--- src/rtl/trng_pkg.sv ---
// trng_pkg: shared defaults and the FSM state encoding for the raw entropy
// collector (trng_collector).
//   WORD_W_DEF    default output word width, in accepted bits
//   REP_LIMIT_DEF default repetition-count limit for the health test
//   state_t       collector FSM states
//   run_w()       width needed to hold a run counter that saturates at a limit
package trng_pkg;

    localparam int WORD_W_DEF    = 32;
    localparam int REP_LIMIT_DEF = 32;

    typedef enum logic [1:0] {
        ST_IDLE    = 2'd0,
        ST_COLLECT = 2'd1,
        ST_FAIL    = 2'd2
    } state_t;

    // The run counter must be able to hold REP_LIMIT itself.
    function automatic int run_w(input int limit);
        return $clog2(limit + 1);
    endfunction

endpackage

--- src/rtl/trng_collector_sync.sv ---
// sync_2ff: two-flop synchroniser for asynchronous inputs.
//   clk    destination clock
//   rst_n  asynchronous active-low reset, clears both flops
//   d      asynchronous input
//   q      synchronised output (second flop)
module sync_2ff #(
    parameter int W = 1
) (
    input  logic         clk,
    input  logic         rst_n,
    input  logic [W-1:0] d,
    output logic [W-1:0] q
);

    logic [W-1:0] meta;

    always_ff @(posedge clk or negedge rst_n) begin
        if (!rst_n) begin
            meta <= '0;
            q    <= '0;
        end else begin
            meta <= d;
            q    <= meta;
        end
    end

endmodule

--- src/rtl/trng_collector.sv ---
// trng_collector: receive end of the raw entropy path. Synchronises the raw
// ring-oscillator bit, runs a repetition-count health test on the raw samples,
// optionally von Neumann debiases, and packs accepted bits MSB-first into
// WORD_W-bit words offered on a valid/ready handshake.
//   clk          system clock; one sample per clk while collecting
//   rst_n        asynchronous active-low reset
//   raw_bit      asynchronous raw entropy bit
//   en           collection enable; dropping it aborts the partial word
//   word_data    collected word, valid while word_valid=1
//   word_valid   output word available
//   word_ready   consumer accepts word_data when word_valid=1
//   health_fail  sticky repetition-count failure; output withheld once set
module trng_collector
    import trng_pkg::*;
#(
    parameter int WORD_W    = WORD_W_DEF,
    parameter bit VN_EN     = 1'b1,
    parameter int REP_LIMIT = REP_LIMIT_DEF
) (
    input  logic              clk,
    input  logic              rst_n,
    input  logic              raw_bit,
    input  logic              en,
    output logic [WORD_W-1:0] word_data,
    output logic              word_valid,
    input  logic              word_ready,
    output logic              health_fail
);

    localparam int RUN_W = run_w(REP_LIMIT);
    localparam int CNT_W = $clog2(WORD_W);
    localparam logic [RUN_W-1:0] LIMIT_V = RUN_W'(REP_LIMIT);
    localparam logic [CNT_W-1:0] LAST_V  = CNT_W'(WORD_W - 1);

    state_t            state, state_nxt;
    logic              s;
    logic [WORD_W-1:0] shreg;
    logic [CNT_W-1:0]  cnt;
    logic              pair, first;
    logic              prev;
    logic [RUN_W-1:0]  run, run_inc;
    logic              held;         // completed word parked in shreg

    logic              take, clear, trip, hs;
    logic              acc_bit, abit;
    logic              complete, load_new, load_held, load_word;
    logic [WORD_W-1:0] word_next, word_in;

    sync_2ff #(.W(1)) u_sync (
        .clk   (clk),
        .rst_n (rst_n),
        .d     (raw_bit),
        .q     (s)
    );

    always_comb begin
        take  = (state == ST_COLLECT) && en;
        clear = (state == ST_COLLECT) && !en;
        hs    = word_valid && word_ready;

        // Repetition count on raw samples; run==0 means no previous sample yet.
        if (run == '0 || s != prev) run_inc = RUN_W'(1);
        else if (run == LIMIT_V)    run_inc = run;
        else                        run_inc = run + RUN_W'(1);
        trip = take && (run_inc == LIMIT_V);

        // Debias: second sample of a differing pair yields the first sample.
        if (VN_EN) begin
            acc_bit = take && pair && (first != s);
            abit    = first;
        end else begin
            acc_bit = take;
            abit    = s;
        end

        word_next = {shreg[WORD_W-2:0], abit};
        complete  = acc_bit && !held && (cnt == LAST_V);
        load_new  = complete && (!word_valid || word_ready);
        load_held = held && hs && !clear;
        load_word = load_new || load_held;
        word_in   = held ? shreg : word_next;

        state_nxt = state;
        case (state)
            ST_IDLE:    if (en) state_nxt = ST_COLLECT;
            ST_COLLECT: begin
                if (trip)     state_nxt = ST_FAIL;
                else if (!en) state_nxt = ST_IDLE;
            end
            ST_FAIL:    state_nxt = ST_FAIL;
            default:    state_nxt = ST_FAIL;
        endcase
    end

    always_ff @(posedge clk or negedge rst_n) begin
        if (!rst_n) begin
            state       <= ST_IDLE;
            shreg       <= '0;
            cnt         <= '0;
            pair        <= 1'b0;
            first       <= 1'b0;
            prev        <= 1'b0;
            run         <= '0;
            held        <= 1'b0;
            word_data   <= '0;
            word_valid  <= 1'b0;
            health_fail <= 1'b0;
        end else begin
            state <= state_nxt;
            if (trip || state == ST_FAIL) begin
                // Fault is sticky: discard everything pending, take no samples.
                health_fail <= 1'b1;
                word_valid  <= 1'b0;
                word_data   <= '0;
                held        <= 1'b0;
            end else begin
                if (clear) begin
                    shreg <= '0;
                    cnt   <= '0;
                    pair  <= 1'b0;
                    prev  <= 1'b0;
                    run   <= '0;
                    held  <= 1'b0;
                end else begin
                    if (take) begin
                        prev <= s;
                        run  <= run_inc;
                        pair <= ~pair;
                        if (!pair) first <= s;
                        // While a word is parked, accepted bits are dropped.
                        if (acc_bit && !held) begin
                            shreg <= word_next;
                            cnt   <= complete ? '0 : cnt + CNT_W'(1);
                        end
                    end
                    if (load_held)                 held <= 1'b0;
                    else if (complete && !load_new) held <= 1'b1;
                end
                if (load_word) begin
                    word_data  <= word_in;
                    word_valid <= 1'b1;
                end else if (hs) begin
                    word_valid <= 1'b0;
                end
            end
        end
    end

endmodule
--- config.mk ---
export PLATFORM = ihp-sg13g2
export DESIGN_NAME = trng_collector
export DESIGN_NICKNAME = d
export VERILOG_FILES = /design/src/rtl/trng_pkg.sv /design/src/rtl/trng_collector_sync.sv /design/src/rtl/trng_collector.sv
export SDC_FILE = /design/constraint.sdc
export NUM_CORES = 1
export LEC_CHECK = 0
export BUFFER_PORTS_ARGS = -buffer_cell sg13g2_buf_2
export CAP_MARGIN = 20
export CELL_PAD_IN_SITES_DETAIL_PLACEMENT = 1
export CELL_PAD_IN_SITES_GLOBAL_PLACEMENT = 2
export CORE_MARGIN = 24
export CORE_UTILIZATION = 40
export DETAILED_ROUTE_END_ITERATION = 8
export GPL_TIMING_DRIVEN = 0
export PLACE_DENSITY = 0.86
export SETUP_SLACK_MARGIN = 0.2
export SLEW_MARGIN = 20
export SYNTH_ARGS = -nofsm -noshare
export SYNTH_HDL_FRONTEND = slang
export SYNTH_SLANG_ARGS = --single-unit
--- constraint.sdc ---
create_clock -name clk -period 1.6 [get_ports clk]
set_clock_uncertainty 0.15 [all_clocks]
set_input_delay 0.16 -clock clk [delete_from_list [all_inputs] [get_ports clk]]
set_output_delay 0.16 -clock clk [all_outputs]
set_load 0.01 [all_outputs]
# == Yosys cells after proc, flatten, opt, wreduce, memory -nomap -nowiden ==
# Index checks and enable logic that the tools add are counted.
# totals
wordCells,88
regBits,85
out_inout_bits,34
# op_classes
eq_ne,9
mux,29
add_sub_neg,2
bitwise_logic,3
reduce_logical,32
# ops
op,count
$mux 32,6
$mux 6,4
$mux 5,4
$eq 6x6->1 const B,2
$logic_and 1x1->1,12
$mux 1,11
$add 6x1->6 const B,1
$logic_not 6->1,1
$mux 2,3
$reduce_bool 2->1,3
$add 5x1->5 const B,1
$eq 5x5->1 const B,1
$logic_not 1->1,5
$logic_or 1x1->1,4
$pmux 2 s2,1
$reduce_and 2->1,2
$reduce_and 4->1,1
$reduce_bool 4->1,1
$ne 3x3->1 const B,1
$not 1->1,3
$reduce_and 3->1,1
$reduce_bool 3->1,1
$eq 2x1->1 const B,1
$eq 2x2->1 const B,1
3 further kinds,4

# == Logic depth before layout (Yosys ltp) ==
# Gate-level depths: netlist of the first run.
# depth
word_depth,13
mapped_depth,9
depth_no_buf,5

# == Hierarchy ==
# A second synthesis of the first run with hierarchy kept.
# hier_totals
hier_cells,483
area_unflattened_um2,7625.6
# modules_own_cells
module,cells_per_inst,seq_area_each_um2,area_per_inst_um2,instances
trng_collector,481,4066.1,7527.6,1
sync_2ff,2,98.0,98.0,1

# == Worst setup path after synthesis of the first run ==
# Ideal clock, no wire load.
# synth_timing
path_kind,reg-to-reg
start,register run[1]
end,register word_valid
setup_time_ns,0.118
setup_slack_ns,0.220
required_time_ns,1.332
t_arrival_ns,1.112
synth_period_minus_slack_ns,1.380
path_stages_with_launch,10
path_cell_list,dfrbpq_1 > buf_8 > nor4_2 > nor2_2 > or3_1 > buf_4 > o21ai_1 > buf_8 > buf_16 > nor2_2
# synth_via
elab_chain_cells,7
elab_cells_between_ends,11
# synth_lines
item,line_no,source
"start, declared",trng_collector.sv:41,"logic [RUN_W-1:0] run, run_inc;"
"start signal, assigned",trng_collector.sv:127,run <= run_inc;
"$add 6x1->6, or another cell as far along",trng_collector.sv:64,else run_inc = run + RUN_W'(1);
$mux 6 or $logic_or 1x1->1 (tied branches),"trng_collector.sv:63, trng_collector.sv:62",
$mux 6 *,trng_collector.sv:62,if (run == '0 || s != prev) run_inc = RUN_W'(1);
$eq 6x6->1 *,trng_collector.sv:65,trip = take && (run_inc == LIMIT_V);
$logic_and 1x1->1 *,trng_collector.sv:65,
$logic_or 1x1->1 *,trng_collector.sv:110,if (trip || state == ST_FAIL) begin
$reduce_bool 3->1 (no source line) or $mux 1 (tied branches),-,
"end signal, assigned",trng_collector.sv:106,word_valid <= 1'b0;
"end signal, assigned",trng_collector.sv:113,word_valid <= 1'b0;
"end signal, assigned",trng_collector.sv:141,word_valid <= 1'b1;
"end, declared",trng_collector.sv:25,"output logic word_valid,"
# Mark *: on every way between the ends. The rest lies on a longest branch, timed or not.
# A chain may end at the register's enable or synchronous reset.

# == Final worst setup path of the first run ==
# layout_timing
start,register run[3]
end,register word_data[29]
# layout_via
elab_chain_cells,7
elab_cells_between_ends,11
# layout_lines
item,line_no,source
"$add 6x1->6, or another cell as far along",trng_collector.sv:64,
$mux 6 or $logic_or 1x1->1 (tied branches),"trng_collector.sv:63, trng_collector.sv:62",
$mux 6 *,trng_collector.sv:62,
$eq 6x6->1 *,trng_collector.sv:65,
$logic_and 1x1->1 *,trng_collector.sv:65,
$logic_or 1x1->1 *,trng_collector.sv:110,
$mux 32 or $reduce_bool 2->1 (tied branches),-,
"end signal, assigned",trng_collector.sv:140,word_data <= word_in;
"end, declared",trng_collector.sv:24,"output logic [WORD_W-1:0] word_data,"
# Marks and branches as above.

==> results of run 1 <==
## sequential cells by signal, summed over array words and instances, names as in the netlist, 2 cells and up
name,cells
shreg,32
run,6
cnt,5
state,2
word_data,32
## through the flow
step | setup TNS, ns | cells | utilization (%) | worst slack, ns
after floorplan | 0 | 625 | - | 0.220
after global placement | -3.24 | 663 | 42.2 | -0.0672
after detailed placement | -17.36 | 728 | 44.2 | -0.372
after CTS | -0.0110 | 797 | 53.8 | -0.00872
after global routing | -6.79 | 810 | 55.3 | -0.137
final | -0.793 | 810 | 55.3 | -0.0469
## what timing repair did
| action | in CTS | in global routing |
|---|---|---|
| endpoints found under the hold margin | 2 | 0 |
| pin swaps | 81 | 27 |
| cloned | 0 | 0 |
| hold buffers | 2 | 0 |
| endpoints found under the setup margin | 81 | 79 |
| setup buffers | 39 | 13 |
| resized for setup | 129 | 27 |
## cells in the mapped netlist
| master | count |
|---|---|
| a221oi_1 | 5 |
| or3_1 | 1 |
| nand3_1 | 40 |
| xor2_1 | 2 |
| nand2b_1 | 40 |
| nand2_1 | 45 |
| nor3_1 | 38 |
| a22oi_1 | 3 |
| nand3b_1 | 2 |
| nor2_2 | 2 |
| inv_1 | 8 |
| and4_1 | 2 |
| and3_1 | 4 |
| a21oi_1 | 79 |
| buf_1 | 36 |
| o21ai_1 | 47 |
| buf_16 | 3 |
| mux2_1 | 2 |
| nand4_1 | 36 |
| or2_1 | 3 |
| buf_2 | 13 |
| nor4_1 | 1 |
| nor2_1 | 10 |
| buf_8 | 6 |
| a21oi_2 | 29 |
| nor2b_1 | 4 |
| nor4_2 | 1 |
| buf_4 | 7 |
| a21o_1 | 1 |
| and2_1 | 70 |
| dfrbpq_1 | 85 |
## layer usage
layer,part of all wire (%),vias to the layer above,wire (um)
Metal1,-,2626,-
Metal2,55,2544,14100
Metal3,41,144,10600
Metal4,3.7,0,944
Metal5,0,-,0
## cells by family (layout without fill, tap and decap cells)
logic type,Yosys count,in the layout,synth area share [%]
compound gates,164,164,17.8
xor+xnor,2,2,0.307
buf+inv,73,258,8.49
flops,85,85,44.1
mux,2,2,0.384
simple gates,299,299,28.9
## path summary, 6_finish.rpt
kind	to	slack, ns	depth (start not counted)	startpoint
min in group asynchronous	shreg[31]	0.09	2	rst_n
worst max-delay path	word_data[29]	-0.05	12	run[3]
worst min register to register	u_sync.q	0.04	0	u_sync.meta
worst max register to register	word_data[29]	-0.05	12	run[3]
max in group asynchronous	shreg[7]	0.67	4	rst_n
worst min-delay path	u_sync.q	0.04	0	u_sync.meta
## power groups by stage
stage | clock [mW] | combinational [mW] | sequential [mW]
floorplan | 0 | 0.610 | 3.69
global placement | 0 | 0.749 | 3.81
detailed placement | 0 | 0.834 | 3.84
CTS | 2.27 | 0.960 | 3.80
global route | 2.37 | 1.12 | 3.88
finish | 2.24 | 1.01 | 3.82
## worst max-delay path, stage by stage, from the launching register on
cell and delay, ns:
dfrbpq_1 0.18, buf_8 0.08, buf_2 0.08, nor4_2 0.17, nor2_2 0.08, or3_1 0.17, buf_8 0.09, o21ai_1 0.14
buf_8 0.13, buf_8 0.08, buf_16 0.07, buf_16 0.07, a21oi_2 0.03
## layout make-up
| cell class | count | area, um^2 | area share [%] |
|---|---|---|---|
| buffer | 65 | 1120 | 8.71 |
| clock buffer | 17 | 749 | 5.84 |
| clock inverter | 11 | 59.9 | 0.467 |
| inverter | 8 | 45.4 | 0.353 |
| multi-input combinational | 467 | 4540 | 35.4 |
| sequential | 85 | 4180 | 32.6 |
| timing repair buffer | 157 | 2140 | 16.7 |
==> impl_metrics.yaml, run 1 <==
global_route:
  grt_pass1_wl_um: 39500
  gr-usage-metal2_pct: 21.6
  grt_pass1_vias: 5544
  grt_max_degree: 17
  antenna_found_initial: 0
  overflow: 0
  grt_util_all_layers_pct: 8.32
  top_usage_layer: "Metal2"
  use_metal4_pct: 0.0852
  use_metal3_pct: 12.6
timing:
  rsz0062_at_grt: "yes"
  fanout_violations: 1
  fmax_mhz: 607
  worstMarginPinSlew_ns: 0.325
  fin_ws_ns: -0.0469
  whs_ns: 0.0427
  relSlewSlack_pct: 87.0
  min_period_over_period_pct: 103
  hold_violations: 0
  slew_viol_final: 0
  timing.final.crit_period_ns: 1.65
  finalSetupViolCount: 33
die:
  taps: 0
  die_area_um2: 40700
  io-pin-count: 39
  die_y_um: 202
  dieWidth_um: 202
  start_util_pct: 40.7
  core_area_um2: 23200
  rows: 40
detailed_routing:
  drt-total-wl_um: 25700
  first_pass_iters: 4
  wl_per_cell_um: 31.7
  via_per_inst: 6.56
  vias: 5314
  drt_iter0_drc: 401
  drc_errors: 0
  detail-route-antenna-nets: 0
clocking:
  cts-root-buf: "buf_8"
  cts-htree-levels: 4
  clock_latency_ns: 0.30
  cts_tree: "done"
  clk_pin_slew_ns: 0.03
  cts.sinks: 85
  clk_path_buf_depth: 2
  cts_inserted_buffers: 17
place:
  place_congestion: 0.485
  dp_hpwl_um: 17500
  port-buffer-count: 38
  dpl_cell_area_um2: 10300
layout:
  final_area_um2: 12800
  nFillCells: 1540
  final_common_cell: "buf_1"
  layout-drive-gt1-share_pct: 24.1
  diodes: 0
  area_delta_synth_final_pct: 35.9
  final_nets: 806
  final_cell_mix: "buf_1, dfrbpq_1, a21oi_1, and2_1, buf_2"
worst_hold_path:
  hold_class: "flip-flop to flip-flop"
synthesis:
  synth.distinct_cells: 31
  syn_area_um2: 9450
  ys_warn_count: 1
  syn_inst: 625
  yosysSeqAreaShare_pct: 44.1
  syn_nets: 630
  yosys-top-cells-area: "dfrbpq_1, a21oi_1, and2_1"
  yosysTopAreaCellShare_pct: 44.1
  syn_avg_cell_area_um2: 15.1
  yosysTopAreaCell: "dfrbpq_1"
  ys_ff_latch: 85
power:
  power.density_nw_per_um2: 552
  p_total_mw: 7.08
  intPower_mw: 5.43
  clock_power_share_pct: 31.7
  switchingPower_mw: 1.65
  pwr-share-comb_pct: 14.3
  seqPwrFrac_pct: 54.0
  ir_drop_mv: 6.93
  p_leak_nw: 685
  switching_share_pct: 23.3
critical_path:
  worstSetupPathType: "flip-flop to flip-flop"
  cp-end-kind: "flip-flop"
  critPathLaunchType: "flip-flop"
  crit_fanout: 8
  crit_arrival_ns: 1.68
  required_ns: 1.63
status:
  violations: "fanout limit, setup timing"
  status: "finished, violations left"
job:
  maxCapViolCount: 0
Power figures use the tool's default switching activity.
==> run 2: changes to the inputs <==
HOLD_SLACK_MARGIN = 0.08   (was unset)
SKIP_LAST_GASP = 1   (was unset)
==> impl_metrics.yaml, run 2 (synthesized netlist as in run 1, its figures left out) <==
timing:
  worstMarginPinSlew_ns: 0.330
  fmax_mhz: 603
  rsz0062_at_grt: "yes"
  hold_violations: 0
  finalSetupViolCount: 37
  timing.final.crit_period_ns: 1.66
  relSlewSlack_pct: 86.8
  fanout_violations: 1
  fin_ws_ns: -0.0589
  slew_viol_final: 0
  min_period_over_period_pct: 104
clocking:
  cts.sinks: 85
  cts_tree: "done"
  clk_path_buf_depth: 2
  clk_pin_slew_ns: 0.03
  cts-root-buf: "buf_8"
  clock_latency_ns: 0.30
  cts-htree-levels: 4
  cts_inserted_buffers: 17
die:
  dieWidth_um: 202
  start_util_pct: 40.7
  taps: 0
  io-pin-count: 39
  rows: 40
  core_area_um2: 23200
  die_area_um2: 40700
  die_y_um: 202
detailed_routing:
  via_per_inst: 6.56
  drt-metal2-wl_um: 13400
  detail-route-antenna-nets: 0
  vias: 5303
  drc_errors: 0
  wl_metal4_um: 1200
  first_pass_iters: 4
  drt-total-wl_um: 25200
  metal3WireLength_um: 10600
  wl_per_cell_um: 31.1
  drt_iter0_drc: 360
place:
  placed_cells: 728
  preCtsSetupSlack_ns: -0.372
  place_congestion: 0.485
  port-buffer-count: 38
  dpl_cell_area_um2: 10300
  dp_hpwl_um: 17500
layout:
  regArea_um2: 4180
  largestRegisters: "shreg x32, word_data x32, run x6"
  layout-drive-gt1-share_pct: 23.0
  instances_no_fill: 809
  final_core_util_pct: 55.0
  final_cell_mix: "buf_1, dfrbpq_1, a21oi_1, and2_1, buf_2"
  final_nets: 805
  diodes: 0
  final_common_cell: "buf_1"
  nFillCells: 1535
  multiInputGateArea_um2: 4530
  area_delta_synth_final_pct: 35.3
  final_area_um2: 12800
critical_path:
  crit_slowest_cell: "dfrbpq_1"
  path_cells: "buf_8, and4_1, a22oi_1, buf_1, buf_1, buf_2, nor3_2, buf_8, buf_1, buf_2, buf_8, o21ai_1, nand3_1"
  worstSetupPathType: "flip-flop to flip-flop"
  cp-end-kind: "flip-flop"
  cp_slowest_stage_delay_ns: 0.19
  critPathLaunchType: "flip-flop"
  crit_fanout: 8
  crit_arrival_ns: 1.69
  required_ns: 1.63
power:
  switchingPower_mw: 1.63
  clock_power_share_pct: 31.7
  seqPwrFrac_pct: 53.9
  p_leak_nw: 687
  switching_share_pct: 23.1
  pwr-share-comb_pct: 14.4
  ir_drop_mv: 7.15
  power.density_nw_per_um2: 553
  intPower_mw: 5.44
status:
  status: "finished, violations left"
  violations: "fanout limit, setup timing"
worst_hold_path:
  hold_class: "flip-flop to flip-flop"
global_route:
  grt_pass1_wl_um: 38900
  overflow: 0
  grt_max_degree: 17
  grt_pass1_vias: 5542
  grt_util_all_layers_pct: 8.17
  antenna_found_initial: 0
job:
  maxCapViolCount: 0
[run 2: final timing paths]
path	cells past startpoint	to	startpoint	slack (ns)
worst min-delay path	2	word_data[23]	word_data[23]	0.15
worst max register to register	13	shreg[21]	run[1]	-0.06
max in group asynchronous	5	shreg[7]	rst_n	0.33
worst max-delay path	13	shreg[21]	run[1]	-0.06
worst min register to register	2	word_data[23]	word_data[23]	0.15
min in group asynchronous	3	shreg[31]	rst_n	0.46
[run 2: per-stage QoR]
step                      hold WS [ns]  power (mW)  setup TNS, ns
final                            0.147        7.07          -1.03
after global routing             0.130        7.37          -7.57
after CTS                        0.143        7.04        -0.0110
after detailed placement        0.0361        4.67         -17.36
after global placement          0.0349        4.56          -3.24
after floorplan                 0.0336        4.30              0
[run 2: timing repair]
action | in CTS | in global routing
cloned | 0 | 0
endpoints found under the hold margin | 5 | 0
setup endpoints to repair | 81 | 79
setup buffers | 39 | 10
gates resized for setup | 125 | 22
hold buffers | 4 | 0
pin swaps | 72 | 26
[run 2: power by group through the flow]
stage	sequential, mW	combinational, mW	clock (mW)
final	3.81	1.02	2.24
after global routing	3.87	1.13	2.37
after CTS	3.80	0.963	2.27
after detailed placement	3.84	0.834	0
after global placement	3.81	0.749	0
after floorplan	3.69	0.610	0
[run 2: cell type report]
cell class	count	share of cell area [%]
inverter	8	0.355
timing repair buffer	156	16.7
multi-input combinational	467	35.5
buffer	65	8.46
clock inverter	11	0.469
sequential	85	32.7
clock buffer	17	5.86
[run 2: critical path: cells and delay by family (launching register included)]
kind	cells	cell delay, ns
buffers and inverters	8	0.67
AOI/OAI and AO/OA	2	0.18
and+or+nand+nor	3	0.35
DFF	1	0.19
[run 2: per-layer routing]
layer / GRT usage (%) / share of wire [%]
Metal2: 21.0 / 53
Metal3: 12.5 / 42
Metal4: 0.0852 / 4.7
Metal5: 0 / 0.11
